[config.mk]
export PLATFORM = asap7
export DESIGN_NAME = fft_stage_ctrl
export DESIGN_NICKNAME = d
export VERILOG_FILES = /design/src/rtl/fft_pkg.sv /design/src/rtl/fft_ctrl_delay.sv /design/src/rtl/fft_stage_ctrl.sv
export SDC_FILE = /design/constraint.sdc
export NUM_CORES = 1
export LEC_CHECK = 0
export BUFFER_PORTS_ARGS = -buffer_cell BUFx2_ASAP7_75t_R
export CAP_MARGIN = 20
export CELL_PAD_IN_SITES_DETAIL_PLACEMENT = 0
export CELL_PAD_IN_SITES_GLOBAL_PLACEMENT = 1
export CORE_MARGIN = 1
export CORE_UTILIZATION = 46
export CORNER = WC
export CTS_CLUSTER_DIAMETER = 50
export DETAILED_ROUTE_END_ITERATION = 8
export PLACE_DENSITY_LB_ADDON = 0.1
export SLEW_MARGIN = 20
export SYNTH_ARGS = -nofsm -noshare
export SYNTH_HDL_FRONTEND = slang
export SYNTH_HIERARCHICAL = 1
export SYNTH_MINIMUM_KEEP_SIZE = 0
export SYNTH_SLANG_ARGS = --single-unit
[constraint.sdc]
# times in ps, capacitances in fF
create_clock -name i_clk -period 390 [get_ports i_clk]
set_input_delay 39 -clock i_clk [delete_from_list [all_inputs] [get_ports i_clk]]
set_output_delay 39 -clock i_clk [all_outputs]
set_load 2 [all_outputs]
[src/rtl/fft_pkg.sv]
// fft_pkg: shared state, control-bundle types and default sizes for the SDF FFT stage.
package fft_pkg;
    localparam int N_PTS_DEF   = 16;
    localparam int ROM_LAT_DEF = 1;

    typedef enum logic [1:0] {IDLE, RUN, DRAIN} state_t;

    typedef struct packed {
        logic dl_shift;
        logic bf_sel;
        logic rot_en;
        logic out_valid;
        logic out_sof;
    } ctl_t;
endpackage

[src/rtl/fft_ctrl_delay.sv]
// fft_ctrl_delay: LAT-deep register pipe for the datapath control bundle, reset to zero.
module fft_ctrl_delay
    import fft_pkg::*;
#(
    parameter int LAT = ROM_LAT_DEF
) (
    input  logic i_clk,
    input  logic i_rst_n,
    input  ctl_t i_ctl,
    output ctl_t o_ctl
);
    generate
        if (LAT == 0) begin : g_pass
            assign o_ctl = i_ctl;
        end else begin : g_pipe
            ctl_t [LAT-1:0] r_pipe;
            always_ff @(posedge i_clk or negedge i_rst_n) begin
                if (!i_rst_n) begin
                    r_pipe <= '0;
                end else begin
                    r_pipe[0] <= i_ctl;
                    for (int i = 1; i < LAT; i++) r_pipe[i] <= r_pipe[i-1];
                end
            end
            assign o_ctl = r_pipe[LAT-1];
        end
    endgenerate
endmodule

[src/rtl/fft_stage_ctrl.sv]
// fft_stage_ctrl: sequencer for one radix-2 SDF DIF stage; counts samples, issues twiddle
// addresses and delay-line/CORDIC strobes aligned to the ROM latency, and drains at end of stream.
module fft_stage_ctrl
    import fft_pkg::*;
#(
    parameter int N_PTS   = N_PTS_DEF,
    parameter int ADDR_W  = $clog2(N_PTS / 2),
    parameter int ROM_LAT = ROM_LAT_DEF
) (
    input  logic              i_clk,
    input  logic              i_rst_n,
    input  logic              i_valid,
    input  logic              i_sof,
    input  logic              i_last,
    output logic              o_ready,
    output logic [ADDR_W-1:0] o_rom_addr,
    output logic              o_dl_shift,
    output logic              o_bf_sel,
    output logic              o_rot_en,
    output logic              o_out_valid,
    output logic              o_out_sof,
    output logic              o_busy,
    output logic              o_sync_err
);
    localparam int CNT_W = ADDR_W + 1;
    localparam logic [CNT_W-1:0] LP_D    = CNT_W'(N_PTS / 2);
    localparam logic [CNT_W-1:0] LP_DM1  = CNT_W'(N_PTS / 2 - 1);
    localparam logic [CNT_W-1:0] LP_LAST = CNT_W'(N_PTS - 1);

    state_t            r_state, w_state_nx;
    logic [CNT_W-1:0]  r_cnt, w_cnt_nx, w_k;
    logic              r_pending, w_pend_nx;
    logic              w_acc, w_evt, w_p, w_err, w_half;
    logic [ADDR_W-1:0] r_rom_addr;
    logic              r_sync_err;
    ctl_t              r_ctl, w_ctl, w_ctl_dly;

    assign o_ready = (r_state != DRAIN);
    assign o_busy  = (r_state != IDLE);
    assign w_acc   = i_valid & o_ready;
    assign w_half  = w_k[CNT_W-1];

    // w_evt marks a sample slot (accept or drain strobe) with index w_k and pending flag w_p
    always_comb begin
        w_state_nx = r_state;
        w_cnt_nx   = r_cnt;
        w_pend_nx  = r_pending;
        w_evt      = 1'b0;
        w_k        = r_cnt;
        w_p        = r_pending;
        w_err      = 1'b0;
        case (r_state)
            IDLE: if (w_acc) begin
                if (i_sof) begin
                    w_evt      = 1'b1;
                    w_k        = '0;
                    w_cnt_nx   = CNT_W'(1);
                    w_state_nx = RUN;
                end else begin
                    w_err = 1'b1;
                end
            end
            RUN: if (w_acc) begin
                if (i_sof && r_cnt != '0) begin
                    w_err     = 1'b1;
                    w_pend_nx = 1'b0;
                    w_evt     = 1'b1;
                    w_k       = '0;
                    w_p       = 1'b0;
                    w_cnt_nx  = CNT_W'(1);
                end else if (!i_sof && r_cnt == '0) begin
                    w_err = 1'b1;
                end else begin
                    w_evt    = 1'b1;
                    w_cnt_nx = r_cnt + CNT_W'(1);
                    if (r_cnt == LP_LAST) begin
                        w_pend_nx = 1'b1;
                        if (i_last) w_state_nx = DRAIN;
                    end
                end
            end
            DRAIN: begin
                w_evt    = 1'b1;
                w_p      = 1'b1;
                w_cnt_nx = r_cnt + CNT_W'(1);
                if (r_cnt == LP_DM1) begin
                    w_pend_nx  = 1'b0;
                    w_cnt_nx   = '0;
                    w_state_nx = IDLE;
                end
            end
            default: w_state_nx = IDLE;
        endcase
    end

    always_comb begin
        w_ctl           = '0;
        w_ctl.dl_shift  = w_evt;
        w_ctl.bf_sel    = w_evt & w_half;
        w_ctl.rot_en    = w_evt & ~w_half & w_p;
        w_ctl.out_valid = w_evt & (w_half | w_p);
        w_ctl.out_sof   = w_evt & (w_k == LP_D);
    end

    always_ff @(posedge i_clk or negedge i_rst_n) begin
        if (!i_rst_n) begin
            r_state    <= IDLE;
            r_cnt      <= '0;
            r_pending  <= 1'b0;
            r_rom_addr <= '0;
            r_sync_err <= 1'b0;
            r_ctl      <= '0;
        end else begin
            r_state    <= w_state_nx;
            r_cnt      <= w_cnt_nx;
            r_pending  <= w_pend_nx;
            r_sync_err <= w_err;
            r_ctl      <= w_ctl;
            if (w_evt) r_rom_addr <= w_half ? '0 : w_k[ADDR_W-1:0];
        end
    end

    fft_ctrl_delay #(.LAT(ROM_LAT)) u_dly (
        .i_clk   (i_clk),
        .i_rst_n (i_rst_n),
        .i_ctl   (r_ctl),
        .o_ctl   (w_ctl_dly)
    );

    assign o_rom_addr  = r_rom_addr;
    assign o_sync_err  = r_sync_err;
    assign o_dl_shift  = w_ctl_dly.dl_shift;
    assign o_bf_sel    = w_ctl_dly.bf_sel;
    assign o_rot_en    = w_ctl_dly.rot_en;
    assign o_out_valid = w_ctl_dly.out_valid;
    assign o_out_sof   = w_ctl_dly.out_sof;
endmodule

[asap7_excerpts/config.mk]
# Some lines of asap7/config.mk
# A value set with ?= is a default, which the design's own settings replace.
export DONT_USE_CELLS          = *x1p*_ASAP7* *xp*_ASAP7*
export DONT_USE_CELLS          += SDF* ICG*
export IO_PLACER_H             ?= M4
export IO_PLACER_V             ?= M5
export MIN_ROUTING_LAYER       ?= M2
export MIN_CLK_ROUTING_LAYER   ?= M4
export MAX_ROUTING_LAYER       ?= M7
[asap7_excerpts/tech.lef]
# Some lines of asap7/lef/asap7_tech_1x_201209.lef
LAYER M1
  TYPE ROUTING ;
  DIRECTION VERTICAL ;
  PITCH 0.036 ;
  WIDTH 0.018 ;
END M1
LAYER M2
  TYPE ROUTING ;
  DIRECTION HORIZONTAL ;
  WIDTH 0.018 ;
  PITCH 0.045 0.036 ;
END M2
LAYER M3
  TYPE ROUTING ;
  DIRECTION VERTICAL ;
  PITCH 0.036 ;
  WIDTH 0.018 ;
END M3
LAYER M4
  TYPE ROUTING ;
  DIRECTION HORIZONTAL ;
  PITCH 0.048 ;
  WIDTH 0.024 ;
END M4
LAYER M5
  TYPE ROUTING ;
  DIRECTION VERTICAL ;
  PITCH 0.048 ;
  WIDTH 0.024 ;
END M5
LAYER M6
  TYPE ROUTING ;
  DIRECTION HORIZONTAL ;
  PITCH 0.064 ;
  WIDTH 0.032 ;
END M6
LAYER M7
  TYPE ROUTING ;
  DIRECTION VERTICAL ;
  PITCH 0.064 ;
  WIDTH 0.032 ;
  TYPE ROUTING ;
  DIRECTION VERTICAL ;
END M7
# Some lines of asap7/lef/asap7sc7p5t_28_R_1x_220121a.lef
SITE asap7sc7p5t
  CLASS CORE ;
  SIZE 0.054 BY 0.270 ;
END asap7sc7p5t
[asap7_excerpts/setRC.tcl]
# Some lines of asap7/setRC.tcl
# kohm/um and fF/um, for estimates until the routed wires are extracted.
set_layer_rc -layer M2 -resistance 4.62311E-02 -capacitance 1.84542E-01
set_layer_rc -layer M3 -resistance 3.63251E-02 -capacitance 1.53955E-01
set_layer_rc -layer M4 -resistance 2.03083E-02 -capacitance 1.89434E-01
set_layer_rc -layer M5 -resistance 1.93005E-02 -capacitance 1.71593E-01
set_layer_rc -layer M6 -resistance 1.18619E-02 -capacitance 1.76146E-01
set_layer_rc -layer M7 -resistance 1.25311E-02 -capacitance 1.47030E-01
set_wire_rc -signal -resistance 3.23151E-02 -capacitance 1.73323E-01
set_wire_rc -clock -resistance 5.13971E-02 -capacitance 1.44549E-01
[asap7_excerpts/cells.lib]
/* An excerpt, not the whole library; the values are those that the flow read. Cells: for some kinds
   of gate, the type with the most instances after synthesis of the first run. Some cells of the
   worst setup path after synthesis of the first run are included. Delay tables are given for some
   arcs of that path, cut to the rows and columns near its slews and loads. Where several tables fit
   an arc's edges, the slowest sets its delay; tables that set no delay on this path are left out.
   The other tables are samples, cut to their first index points. All files have the units and
   conditions of the first. Other cells, attributes and tables are omitted. */
/* asap7/lib/NLDM/asap7sc7p5t_AO_RVT_SS_nldm_211120.lib.gz */
library (asap7sc7p5t_AO_RVT_SS_nldm_211120) {
  delay_model : table_lookup;
  capacitive_load_unit (1,ff);
  leakage_power_unit : "1pW";
  time_unit : "1ps";
  voltage_unit : "1V";
  nom_temperature : 100;
  nom_voltage : 0.63;
  operating_conditions (PVT_0P63V_100C) {
    process : 1;
    temperature : 100;
    voltage : 0.63;
  }
  lu_table_template (delay_template_7x7_x1) {
    variable_1 : input_net_transition;
    variable_2 : total_output_net_capacitance;
  }
  cell (AO21x1_ASAP7_75t_R) {
    area : 0.08748;
    leakage_power () {
      value : 1595.57;
    }
    pin (Y) {
      direction : output;
      function : "(A1 * A2) + (B)";
    }
    pin (A1) {
      direction : input;
      capacitance : 0.514506;
    }
    pin (A2) {
      direction : input;
      capacitance : 0.528252;
    }
    pin (B) {
      direction : input;
      capacitance : 0.529141;
    }
  }
  cell (AO32x1_ASAP7_75t_R) {
    area : 0.11664;
    pin (Y) {
      direction : output;
      function : "(A1 * A2 * A3) + (B1 * B2)";
      timing () {
        related_pin : "B1";
        timing_sense : positive_unate;
        timing_type : combinational;
        when : "(A1 * A2 * !A3 * B2)";
        cell_rise (delay_template_7x7_x1) {
          index_1 ("10, 20");
          index_2 ("0.72, 1.44, 2.88");
          values ( \
            "34.4663, 40.7022, 51.1411", \
            "37.7144, 43.8297, 54.2877" \
          );
        }
      }
    }
    pin (A1) {
      direction : input;
      capacitance : 0.466978;
    }
    pin (A2) {
      direction : input;
      capacitance : 0.382854;
    }
    pin (A3) {
      direction : input;
      capacitance : 0.431154;
    }
    pin (B1) {
      direction : input;
      capacitance : 0.415392;
    }
    pin (B2) {
      direction : input;
      capacitance : 0.373094;
    }
  }
}
/* asap7/lib/NLDM/asap7sc7p5t_INVBUF_RVT_SS_nldm_220122.lib.gz */
library (asap7sc7p5t_INVBUF_RVT_SS_nldm_211120) {
  lu_table_template (delay_template_7x7_x1) {
    variable_1 : input_net_transition;
    variable_2 : total_output_net_capacitance;
  }
  cell (BUFx6f_ASAP7_75t_R) {
    area : 0.1458;
    pin (Y) {
      direction : output;
      function : "A";
      timing () {
        related_pin : "A";
        timing_sense : positive_unate;
        timing_type : combinational;
        cell_rise (delay_template_7x7_x1) {
          index_1 ("20, 40");
          index_2 ("2.88, 5.76");
          values ( \
            "26.0903, 29.8465", \
            "32.6793, 36.4116" \
          );
        }
      }
    }
    pin (A) {
      direction : input;
      capacitance : 1.11924;
    }
  }
  cell (INVx1_ASAP7_75t_R) {
    area : 0.04374;
    leakage_power () {
      value : 707.158;
    }
    pin (Y) {
      direction : output;
      function : "!A";
    }
    pin (A) {
      direction : input;
      capacitance : 0.578766;
    }
  }
}
/* asap7/lib/NLDM/asap7sc7p5t_OA_RVT_SS_nldm_211120.lib.gz */
library (asap7sc7p5t_OA_RVT_SS_nldm_211120) {
  lu_table_template (delay_template_7x7_x1) {
    variable_1 : input_net_transition;
    variable_2 : total_output_net_capacitance;
  }
  cell (OA211x2_ASAP7_75t_R) {
    area : 0.11664;
    leakage_power () {
      value : 2244.72;
    }
    pin (Y) {
      direction : output;
      function : "(A1 * B * C) + (A2 * B * C)";
      timing () {
        related_pin : "A2";
        timing_sense : positive_unate;
        timing_type : combinational;
        cell_rise (delay_template_7x7_x1) {
          index_1 ("10, 20");
          index_2 ("1.44, 2.88");
          values ( \
            "38.6386, 45.1171", \
            "41.541, 48.0157" \
          );
        }
      }
    }
    pin (A1) {
      direction : input;
      capacitance : 0.452518;
    }
    pin (A2) {
      direction : input;
      capacitance : 0.481403;
    }
    pin (B) {
      direction : input;
      capacitance : 0.364942;
    }
    pin (C) {
      direction : input;
      capacitance : 0.375156;
    }
  }
}
/* asap7/lib/NLDM/asap7sc7p5t_SEQ_RVT_SS_nldm_220123.lib */
library (asap7sc7p5t_SEQ_RVT_SS_nldm_220123) {
  lu_table_template (delay_template_7x7) {
    variable_1 : input_net_transition;
    variable_2 : total_output_net_capacitance;
  }
  power_lut_template (passive_power_template_7x1) {
    variable_1 : input_transition_time;
  }
  cell (DFFASRHQNx1_ASAP7_75t_R) {
    area : 0.37908;
    leakage_power () {
      value : 4004.39;
    }
    pin (QN) {
      direction : output;
      function : "IQN";
      timing () {
        related_pin : "CLK";
        timing_sense : non_unate;
        timing_type : rising_edge;
        cell_rise (delay_template_7x7) {
          index_1 ("5, 10");
          index_2 ("0.72, 1.44");
          values ( \
            "75.4111, 83.5419", \
            "77.2531, 85.3986" \
          );
        }
      }
    }
    pin (CLK) {
      direction : input;
      capacitance : 0.433982;
      internal_power () {
        when : "(!D * !RESETN * !SETN * !QN)";
        rise_power (passive_power_template_7x1) {
          index_1 ("5, 10, 20");
          values ( \
            "0.212268, 0.210696, 0.208206" \
          );
        }
      }
    }
    pin (D) {
      direction : input;
      capacitance : 0.527811;
    }
    pin (RESETN) {
      direction : input;
      capacitance : 0.704025;
    }
    pin (SETN) {
      direction : input;
      capacitance : 1.02641;
    }
    ff (IQN,IQNN) {
      clear : "!SETN";
      clocked_on : "CLK";
      next_state : "!D";
      preset : "!RESETN";
    }
  }
}
/* asap7/lib/NLDM/asap7sc7p5t_SIMPLE_RVT_SS_nldm_211120.lib.gz */
library (asap7sc7p5t_SIMPLE_RVT_SS_nldm_211120) {
  lu_table_template (delay_template_7x7_x1) {
    variable_1 : input_net_transition;
    variable_2 : total_output_net_capacitance;
  }
  cell (AND4x2_ASAP7_75t_R) {
    area : 0.11664;
    pin (Y) {
      direction : output;
      function : "(A * B * C * D)";
      timing () {
        related_pin : "D";
        timing_sense : positive_unate;
        timing_type : combinational;
        cell_rise (delay_template_7x7_x1) {
          index_1 ("10, 20");
          index_2 ("1.44, 2.88, 5.76");
          values ( \
            "53.3875, 60.7908, 72.8452", \
            "55.3168, 62.7108, 74.7944" \
          );
        }
      }
    }
    pin (A) {
      direction : input;
      capacitance : 0.551918;
    }
    pin (B) {
      direction : input;
      capacitance : 0.510145;
    }
    pin (C) {
      direction : input;
      capacitance : 0.506516;
    }
    pin (D) {
      direction : input;
      capacitance : 0.524189;
    }
  }
  cell (OR2x2_ASAP7_75t_R) {
    area : 0.08748;
    pin (Y) {
      direction : output;
      function : "(A) + (B)";
      timing () {
        related_pin : "B";
        timing_sense : positive_unate;
        timing_type : combinational;
        cell_rise (delay_template_7x7_x1) {
          index_1 ("20, 40");
          index_2 ("1.44, 2.88");
          values ( \
            "30.8943, 36.2329", \
            "37.8395, 43.1584" \
          );
        }
      }
    }
    pin (A) {
      direction : input;
      capacitance : 0.473034;
    }
    pin (B) {
      direction : input;
      capacitance : 0.486821;
    }
  }
}
# Word level (Yosys, flattened, before mapping)
# Index checks and enable logic that the tools add are counted.
dict set report classes {
  n_addsub 1
  n_eq_ne 16
  n_mux 43
  n_bitwise 8
  n_reduce_logical 12
}
# cell count
set ops {}
lappend ops {{$mux W4} 10}
lappend ops {{$ne A2 B2 Y1 const B} 9}
lappend ops {{$mux W1} 17}
lappend ops {{$mux W2} 8}
lappend ops {{$pmux W4 S3} 1}
lappend ops {{$reduce_and A5 Y1} 2}
lappend ops {{$eq A4 B4 Y1 const B} 2}
lappend ops {{$pmux W4 S2} 1}
lappend ops {{$reduce_and A8 Y1} 1}
lappend ops {{$and A1 B1 Y1} 6}
lappend ops {{$ne A3 B3 Y1 const B} 2}
lappend ops {{$pmux W1 S2} 3}
lappend ops {{$pmux W2 S3} 1}
lappend ops {{$add A4 B1 Y4 const B} 1}
lappend ops {{$eq A4 B3 Y1 const B} 1}
lappend ops {{$logic_not A4 Y1} 1}
lappend ops {{$reduce_bool A2 Y1} 2}
lappend ops {{$reduce_bool A4 Y1} 1}
lappend ops {{$mux W3} 1}
lappend ops {{$pmux W1 S3} 1}
lappend ops {{$reduce_bool A3 Y1} 1}
lappend ops {{$eq A2 B1 Y1 const B} 1}
lappend ops {{$eq A2 B2 Y1 const B} 1}
lappend ops {{$logic_and A1 B1 Y1} 2}
lappend ops {{4 further kinds} 4}
dict set report totals {
  ff_bits 21
  in_bits 5
  out_inout_bits 11
}

# Logic depth before layout (Yosys ltp)
# Gate-level depths: netlist of the first run.
dict set report logic_depth {
  word_depth 8
  depth_mapped 6
}

# Hierarchy
# The synthesis of the first run kept the hierarchy.
# mod instances cells_each area_per_inst_um2 seq_area_each_um2
set modules_own_cells {}
lappend modules_own_cells {fft_stage_ctrl 1 112 14.988 6.065}
lappend modules_own_cells {fft_ctrl_delay 1 11 2.304 1.895}

# Least setup slack after synthesis of the first run
# Ideal clock, no wire load.
dict set report synth_path {
  path_kind {reg2reg}
  startpoint {register r_cnt[2]}
  endpoint {register r_ctl[2] (netlist bit)}
  setup_ps 33.0
  arrival_time_ps 314.9
  required_ps 357.0
  setup_slack_ps 42.1
  path_stages_with_launch 7
  path_buffers 2
  synth_period_minus_slack_ps 347.9
  cell_sequence {DFFASRHQNx1 > BUFx6f > AND4x2 > OR2x2 > OA211x2 > AO32x1 > BUFx3}
}
# item line_no
set synth_rtl {}
lappend synth_rtl {{start: declaration} fft_stage_ctrl.sv:31} ;# logic [CNT_W-1:0] r_cnt, w_cnt_nx, w_k;
lappend synth_rtl {{start signal: assignment} fft_stage_ctrl.sv:115} ;# r_cnt <= w_cnt_nx;
lappend synth_rtl {{end signal: assignment} fft_stage_ctrl.sv:118} ;# r_ctl <= w_ctl;
lappend synth_rtl {{end: declaration} fft_stage_ctrl.sv:36} ;# ctl_t r_ctl, w_ctl, w_ctl_dly;

# Worst setup path in the final report of the first run
dict set report layout_path {
  startpoint {register r_state[0]}
  endpoint {output port o_ready}
}
dict set report layout_between {
  elab_chain_len 1
}
# item line_no
set layout_rtl {}
lappend layout_rtl {{start: declaration} fft_stage_ctrl.sv:30} ;# state_t r_state, w_state_nx;
lappend layout_rtl {{start signal: assignment} fft_stage_ctrl.sv:114} ;# r_state <= w_state_nx;
lappend layout_rtl {{$ne A2 B2 Y1} fft_stage_ctrl.sv:38} ;# assign o_ready = (r_state != DRAIN);
lappend layout_rtl {{end: declaration} fft_stage_ctrl.sv:15} ;# output logic o_ready,
# Every way passes these cells.

# Use of the excerpt's cells after synthesis of the first run
# lib_cell count total_area_um2
set synth_cell_usage {}
lappend synth_cell_usage {DFFASRHQNx1 21 7.961}
lappend synth_cell_usage {INVx1 18 0.787}
lappend synth_cell_usage {OA211x2 10 1.166}
lappend synth_cell_usage {AO21x1 8 0.700}
lappend synth_cell_usage {BUFx6f 5 0.729}
lappend synth_cell_usage {AO32x1 2 0.233}
lappend synth_cell_usage {OR2x2 2 0.175}
lappend synth_cell_usage {AND4x2 1 0.117}
lappend synth_cell_usage {{types not in the excerpt (21)} 56 5.424}
lappend synth_cell_usage {{all cells} 123 17.292}

# Slew, load and delay along the worst setup path after synthesis of the first run
# Ideal clock, no wire load.
dict set report synth_launch {
  path_kind {reg2reg}
  launch_clock_arrival_ps 0.0
}
# lib_cell arc edges input_transition_ps fanout output_load_fF cell_delay_ps out_arrival_ps
set synth_arcs {}
lappend synth_arcs {DFFASRHQNx1 CLK->QN rise->rise 0.0 1 1.12 78.1 78.1}
lappend synth_arcs {BUFx6f A->Y rise->rise 36.4 8 5.43 34.8 112.9}
lappend synth_arcs {AND4x2 D->Y rise->rise 19.7 6 3.34 64.6 177.5}
lappend synth_arcs {OR2x2 B->Y rise->rise 40.0 3 1.42 37.8 215.2}
lappend synth_arcs {OA211x2 A2->Y rise->rise 17.6 2 0.94 38.6 253.8}
lappend synth_arcs {AO32x1 B1->Y rise->rise 19.5 1 0.59 36.4 290.3}
lappend synth_arcs {BUFx3 A->Y rise->rise 19.8 1 0.53 24.7 314.9}
dict set report synth_path_end {
  arrival_time_ps 314.9
  required_ps 357.0
  setup_slack_ps 42.1
}

==> flow_metrics.env, run 1 <==
export IMPL_status="complete, no violations"
export IMPL_drv_slew=0
export IMPL_wl_per_cell_um=1.38
export IMPL_drt_iter0_markers=6
export IMPL_portBuffers=15
export IMPL_start_kind="register"
export IMPL_cts_sinks=21
export IMPL_syn2layout_area_growth_pct=19.7
export IMPL_avgSynthCellArea_um2=0.141
export IMPL_io_pins=16
export IMPL_n_antenna_cell=0
export IMPL_cts_root_buffer="BUFx2"
export IMPL_fin_skew_ps=8.39
export IMPL_cts_inserted_buffers=3
export IMPL_path_cells="AND2x4, INVx2, BUFx2"
export IMPL_cts_tree="done"
export IMPL_firstDrtPassIters=3
export IMPL_yosys_register_bits=21
export IMPL_grt_overflow_total=0
export IMPL_drive_gt1_share_pct=41.2
export IMPL_fin_setup_tns_ps=0
export IMPL_clock_fmax_mhz=2670
export IMPL_route_detailed_drc=0
export IMPL_rows=22
export IMPL_vias_per_cell=5.81
export IMPL_track_usage_pct=5.81
export IMPL_critPathArrivalTime_ps=335
export IMPL_postSynth_asyncResetShare_pct=100
export IMPL_worst_slew_pin_slew_ps=94.3
export IMPL_finalWeightedCongestion=0.481
export IMPL_finalWirelength_um=289
export IMPL_nFillCells=204
export IMPL_cap_violations=0
export IMPL_path_clk_slew_ps=61
export IMPL_worst_setup_path_end_kind="primary output"
export IMPL_die_height_um=8.13
export IMPL_place_area_um2=20.1
export IMPL_path_max_fanout=10
export IMPL_max_stage_delay_ps=137
export IMPL_htree_levels=1
export IMPL_grt_max_degree=14
export IMPL_cpMaxStageDelayCell="DFFASRHQNx1"
export IMPL_dp_hpwl_um=218
export IMPL_finalHoldViolCount=0
export IMPL_rsz0062_at_grt="false"
export IMPL_p_leak_nw=203
export IMPL_start_util_pct=47.7
export IMPL_synth_cell_types=29
export IMPL_setup_viol=0
export IMPL_post_route_util_pct=57.1
export IMPL_clock_latency_ps=72
export IMPL_clk_path_buf_depth=2
export IMPL_final_area_um2=20.7
export IMPL_cp_required_ps=351
export IMPL_holdCritPathClass="primary input to asynchronous set/reset pin"
export IMPL_die_x_um=8.13
export IMPL_p_total_mw=0.239
export IMPL_die_area_um2=66.1
export IMPL_yosys_warnings=33
export IMPL_dominantRegCellSynth="DFFASRHQNx1"
export IMPL_netlist_instances=123
export IMPL_ir_drop_uv=3140
export IMPL_p_per_area_mw_per_mm2=11500
export IMPL_place_inst=201
export IMPL_grt_pass1_vias=1117
export IMPL_finalNonFillerCells=209
export IMPL_timing_final_crit_share_pct=95.9
export IMPL_coreArea_um2=36.2
export IMPL_fin_crit_ps=374
export IMPL_vias=1215
export IMPL_drtAntennaViolNets=0
export IMPL_nets=171
export IMPL_synth_cell_area_um2=17.3
export IMPL_grt_pass1_wl_um=493
export IMPL_critical_path_class="register to primary output"
export IMPL_max_slew_margin_rel_pct=70.5
export IMPL_synth_seq_area_share_pct=46.0
-- per-layer routing --
layer / share of wire (%) / up-vias / global-route usage, % / routed length (um)
M3: 52 / 65 / 11.9 / 149
M1: - / 468 / - / -
M4: 9.0 / 10 / 2.25 / 26
M7: 0 / - / 0 / 0
M5: 1.7 / 0 / 1.25 / 5
M6: 0 / 0 / 0 / 0
M2: 38 / 672 / 12.8 / 109
-- power breakdown --
group,internal (mW),switching [mW],total (mW)
combinational,0.0676,0.0692,0.137
sequential,0.0670,0.0115,0.0785
clock,0.00733,0.0160,0.0234
total,0.142,0.0967,0.239
-- logic make-up after synthesis --
logic type / share of synthesized area [%]
buffers and inverters: 13.4
AO/OA/AOI/OAI: 21.3
AND/OR/NAND/NOR: 17.8
flip-flops: 46.0
other: 0.506
XOR/XNOR: 0.927
-- placed cells by master (no fill, tap or decap) --
cell,count
NOR2x1,7
INVx1,18
BUFx2,30
AND3x1,2
OAI21x1,2
OR3x1,2
AND4x1,1
INVx4,1
OR4x1,3
INVx2,2
AO221x1,2
AO21x1,8
AO32x1,2
NOR3x1,1
AOI21x1,1
AND2x4,1
AND2x2,6
TIEHIx1,21
NAND2x1,4
AND4x2,1
AO211x2,1
DFFASRHQNx1,21
OA21x2,7
OA211x2,10
OR2x2,2
INVx3,6
AND5x1,2
XNOR2x2,1
-- cell type report --
class | instances | area [um^2] | area share, %
multi-input combinational | 66 | 6.93 | 33.5
clock buffer | 3 | 0.219 | 1.06
tie | 21 | 0.919 | 4.44
tap | 44 | 1.28 | 6.20
clock inverter | 1 | 0.0875 | 0.423
timing repair buffer | 27 | 1.97 | 9.51
inverter | 26 | 1.34 | 6.48
sequential | 21 | 7.96 | 38.5
-- Yosys cell counts (2+ instances only) --
| cell | number | area [um^2] |
|---|---|---|
| AO221x1 | 2 | 0.292 |
| DFFASRHQNx1 | 21 | 7.96 |
| AND2x2 | 6 | 0.525 |
| BUFx3 | 2 | 0.175 |
| INVx2 | 2 | 0.117 |
| INVx1 | 18 | 0.787 |
| OR2x2 | 2 | 0.175 |
| INVx3 | 6 | 0.437 |
| OAI21x1 | 2 | 0.233 |
| AO32x1 | 2 | 0.233 |
| OR3x1 | 2 | 0.175 |
| TIEHIx1 | 2 | 0.0875 |
| AND3x1 | 2 | 0.175 |
| OA211x2 | 10 | 1.17 |
| AND5x1 | 2 | 0.233 |
| NOR2x1 | 7 | 0.612 |
| NAND2x1 | 4 | 0.350 |
| OA21x2 | 7 | 0.714 |
| BUFx6f | 5 | 0.729 |
| AO21x1 | 8 | 0.700 |
| OR4x1 | 3 | 0.306 |
-- flip-flops by register name (all words and copies together), names as in the netlist --
register     cells
o_sync_err       1
r_pending        1
r_cnt            4
o_rom_addr       3
r_ctl            5
r_state          2
u_dly/o_ctl      5
-- per-stage QoR --
stage / hold slack [ps] / setup WS (ps)
2_1_floorplan: 10.8 / 42.1
3_3_place_gp: 67.8 / 43.6
3_5_place_dp: 68.0 / 41.7
4_1_cts: 1.96 / 16.1
5_1_grt: 1.34 / 2.04
6_report: 2.53 / 15.9
-- final timing paths --
path / depth (start not counted) / startpoint / slack (ps) / to
worst min register to register: 1 / r_ctl[4] / 64 / u_dly/o_ctl[4]
worst max-delay path: 3 / r_state[0] / 16 / o_ready
worst min-delay path: 3 / i_rst_n / 3 / r_ctl[3]
min in group i_clk: 3 / i_valid / 22 / r_state[0]
max in group asynchronous: 4 / i_rst_n / 286 / r_state[1]
worst max register to register: 4 / r_state[0] / 31 / r_cnt[1]
-- worst max-delay path: cells and delay by family, from the launching register on --
kind	cells	cell delay [ps]
buf+inv	2	73
simple gates	1	52
flops	1	137
-- repair_timing --
action	in CTS	in global routing
endpoints found under the hold margin	21	0
endpoints found under the setup margin	1	0
hold buffers	3	0
setup buffers	1	0
resized for setup	0	0
No activity file was read; power rests on OpenSTA's default activity.
==> run 2: changes to the inputs <==
--- a/config.mk
+++ b/config.mk
@@ -12,9 +12,10 @@
 export CORE_MARGIN = 1
 export CORE_UTILIZATION = 46
 export CORNER = WC
-export CTS_CLUSTER_DIAMETER = 50
+export CTS_CLUSTER_DIAMETER = 30
 export DETAILED_ROUTE_END_ITERATION = 8
-export PLACE_DENSITY_LB_ADDON = 0.1
+export PLACE_DENSITY = 0.92
+export REMOVE_ABC_BUFFERS = 1
 export SLEW_MARGIN = 20
 export SYNTH_ARGS = -nofsm -noshare
 export SYNTH_HDL_FRONTEND = slang
==> run 2 against run 1 <==
Net effect:
- sequential power hardly changed
- die area stayed put
- sequential share of layout area grew 0.30 points
- fmax is 3.7% higher
- via count fell by 2.1%
- final cell count decreased by 1.4%
- utilization is 0.44 points lower
- power shrank 0.30%
- non-clock buffer count shrank 3
- global-route usage is 0.28 points lower
- routed wire length shrank 1.7%
- register-to-register slack better by 3 ps
- largest cell class unchanged
- largest power group unchanged
- highest routed layer unchanged
==> flow_metrics.env, run 2 (same netlist as run 1, synthesis figures left out) <==
export IMPL_setup_viol=0
export IMPL_wl_per_cell_um=1.38
export IMPL_die_area_um2=66.1
export IMPL_path_max_fanout=14
export IMPL_syn2layout_area_growth_pct=18.8
export IMPL_cts_tree="done"
export IMPL_dp_hpwl_um=225
export IMPL_critPathArrivalTime_ps=322
export IMPL_fin_crit_ps=361
export IMPL_path_cells="BUFx6f, AND2x4, INVx2, BUFx2"
export IMPL_vias_per_cell=5.78
export IMPL_cts_root_buffer="BUFx2"
export IMPL_clock_latency_ps=68
export IMPL_status="complete, no violations"
export IMPL_cap_violations=0
export IMPL_io_pins=16
export IMPL_drtAntennaViolNets=0
export IMPL_drv_slew=0
export IMPL_die_x_um=8.13
export IMPL_worst_setup_path_end_kind="primary output"
export IMPL_grt_pass1_wl_um=474
export IMPL_ir_drop_uv=3180
export IMPL_path_clk_slew_ps=51
export IMPL_grt_pass1_vias=1128
export IMPL_p_leak_nw=202
export IMPL_htree_levels=1
export IMPL_max_slew_margin_rel_pct=57.1
export IMPL_grt_overflow_total=0
export IMPL_cpLargestDelayFamily="buffers and inverters"
export IMPL_p_per_area_mw_per_mm2=11600
export IMPL_clock_fmax_mhz=2770
export IMPL_layout_commonest_cell="BUFx2"
export IMPL_holdCritPathClass="primary input to asynchronous set/reset pin"
export IMPL_worst_slew_pin_slew_ps=137
export IMPL_critPathBufInv=3
export IMPL_n_antenna_cell=0
export IMPL_track_usage_pct=5.52
export IMPL_nets=168
export IMPL_timing_final_crit_share_pct=92.5
export IMPL_drt_iter0_markers=14
export IMPL_finalWirelength_um=284
export IMPL_clk_path_buf_depth=2
export IMPL_p_total_mw=0.238
export IMPL_rows=22
export IMPL_route_detailed_drc=0
export IMPL_grt_max_degree=22
export IMPL_ctsResizeCount=0
export IMPL_finalWeightedCongestion=0.488
export IMPL_cp_required_ps=351
export IMPL_finalHoldViolCount=0
export IMPL_start_kind="register"
export IMPL_drive_gt1_share_pct=40.1
export IMPL_max_stage_delay_ps=101
export IMPL_critical_path_class="register to primary output"
export IMPL_cts_inserted_buffers=3
export IMPL_mostFrequentLayoutCells="BUFx2 (27), DFFASRHQNx1 (21), TIEHIx1 (21)"
export IMPL_cpMaxStageDelayCell="DFFASRHQNx1"
export IMPL_coreArea_um2=36.2
export IMPL_fin_skew_ps=6.98
export IMPL_rsz0062_at_grt="false"
export IMPL_firstDrtPassIters=2
export IMPL_portBuffers=15
export IMPL_post_route_util_pct=56.7
export IMPL_die_height_um=8.13
export IMPL_cts_sinks=21
export IMPL_fin_setup_tns_ps=0
export IMPL_start_util_pct=47.7
export IMPL_vias=1190
[run 2: cell count changes in the layout (fill, tap and decap cells not counted)]
cell | before | now
BUFx2 | 30 | 27
BUFx6f | 0 | 1
INVx4 | 1 | 0
[run 2: area by class of cell]
class | count | area [um^2]
fillers | 193 | 15.7
flip-flops and latches | 21 | 7.96
multi-input cells | 66 | 6.93
repair buffers | 24 | 1.82
inverters | 26 | 1.34
well taps | 44 | 1.28
tie cells | 21 | 0.919
clock buffers | 4 | 0.292
[run 2: stage by stage]
stage | instance area, um^2 | setup slack [ps] | cells | hold WS [ps]
floorplan | 17.1 | 15.2 | 134 | 10.8
global placement | 20.1 | 36.3 | 200 | 67.0
detailed placement | 20.1 | 30.5 | 200 | 68.0
CTS | 20.5 | 27.7 | 206 | 2.79
global route | 20.5 | 16.2 | 206 | 1.85
finish | 20.5 | 29.2 | 206 | 2.20
[run 2: per-layer routing]
layer,vias to the layer above,part of all wire [%],routed length (um),GRT usage (%)
M7,-,0,0,0
M6,0,0,0,0
M5,0,5.6,16,3.08
M4,22,9.2,26,1.62
M3,62,52,147,11.5
M2,644,33,94,10.8
M1,462,-,-,-
[run 2: worst paths after layout]
check / end / depth (start not counted) / slack [ps] / start
min: u_dly/o_ctl[4] / 2 / 2 / i_rst_n
max in group asynchronous: o_sync_err / 2 / 347 / i_rst_n
min reg2reg: u_dly/o_ctl[3] / 1 / 60 / r_ctl[3]
max reg2reg: r_cnt[1] / 4 / 34 / r_cnt[0]
min in group i_clk: r_state[0] / 3 / 30 / i_valid
max: o_ready / 4 / 29 / r_state[0]
[run 2: power breakdown]
group,total (mW),switching (mW),internal [mW]
Clock,0.0218,0.0137,0.00814
Sequential,0.0784,0.0114,0.0670
Combinational,0.138,0.0696,0.0681
Total,0.238,0.0947,0.143
[run 2: repair_timing]
| item | 4_1_cts | 5_1_grt |
|---|---|---|
| setup endpoints to repair | 1 | 0 |
| hold endpoints to repair | 21 | 0 |
| hold buffers | 1 | 0 |
| setup buffers | 1 | 0 |
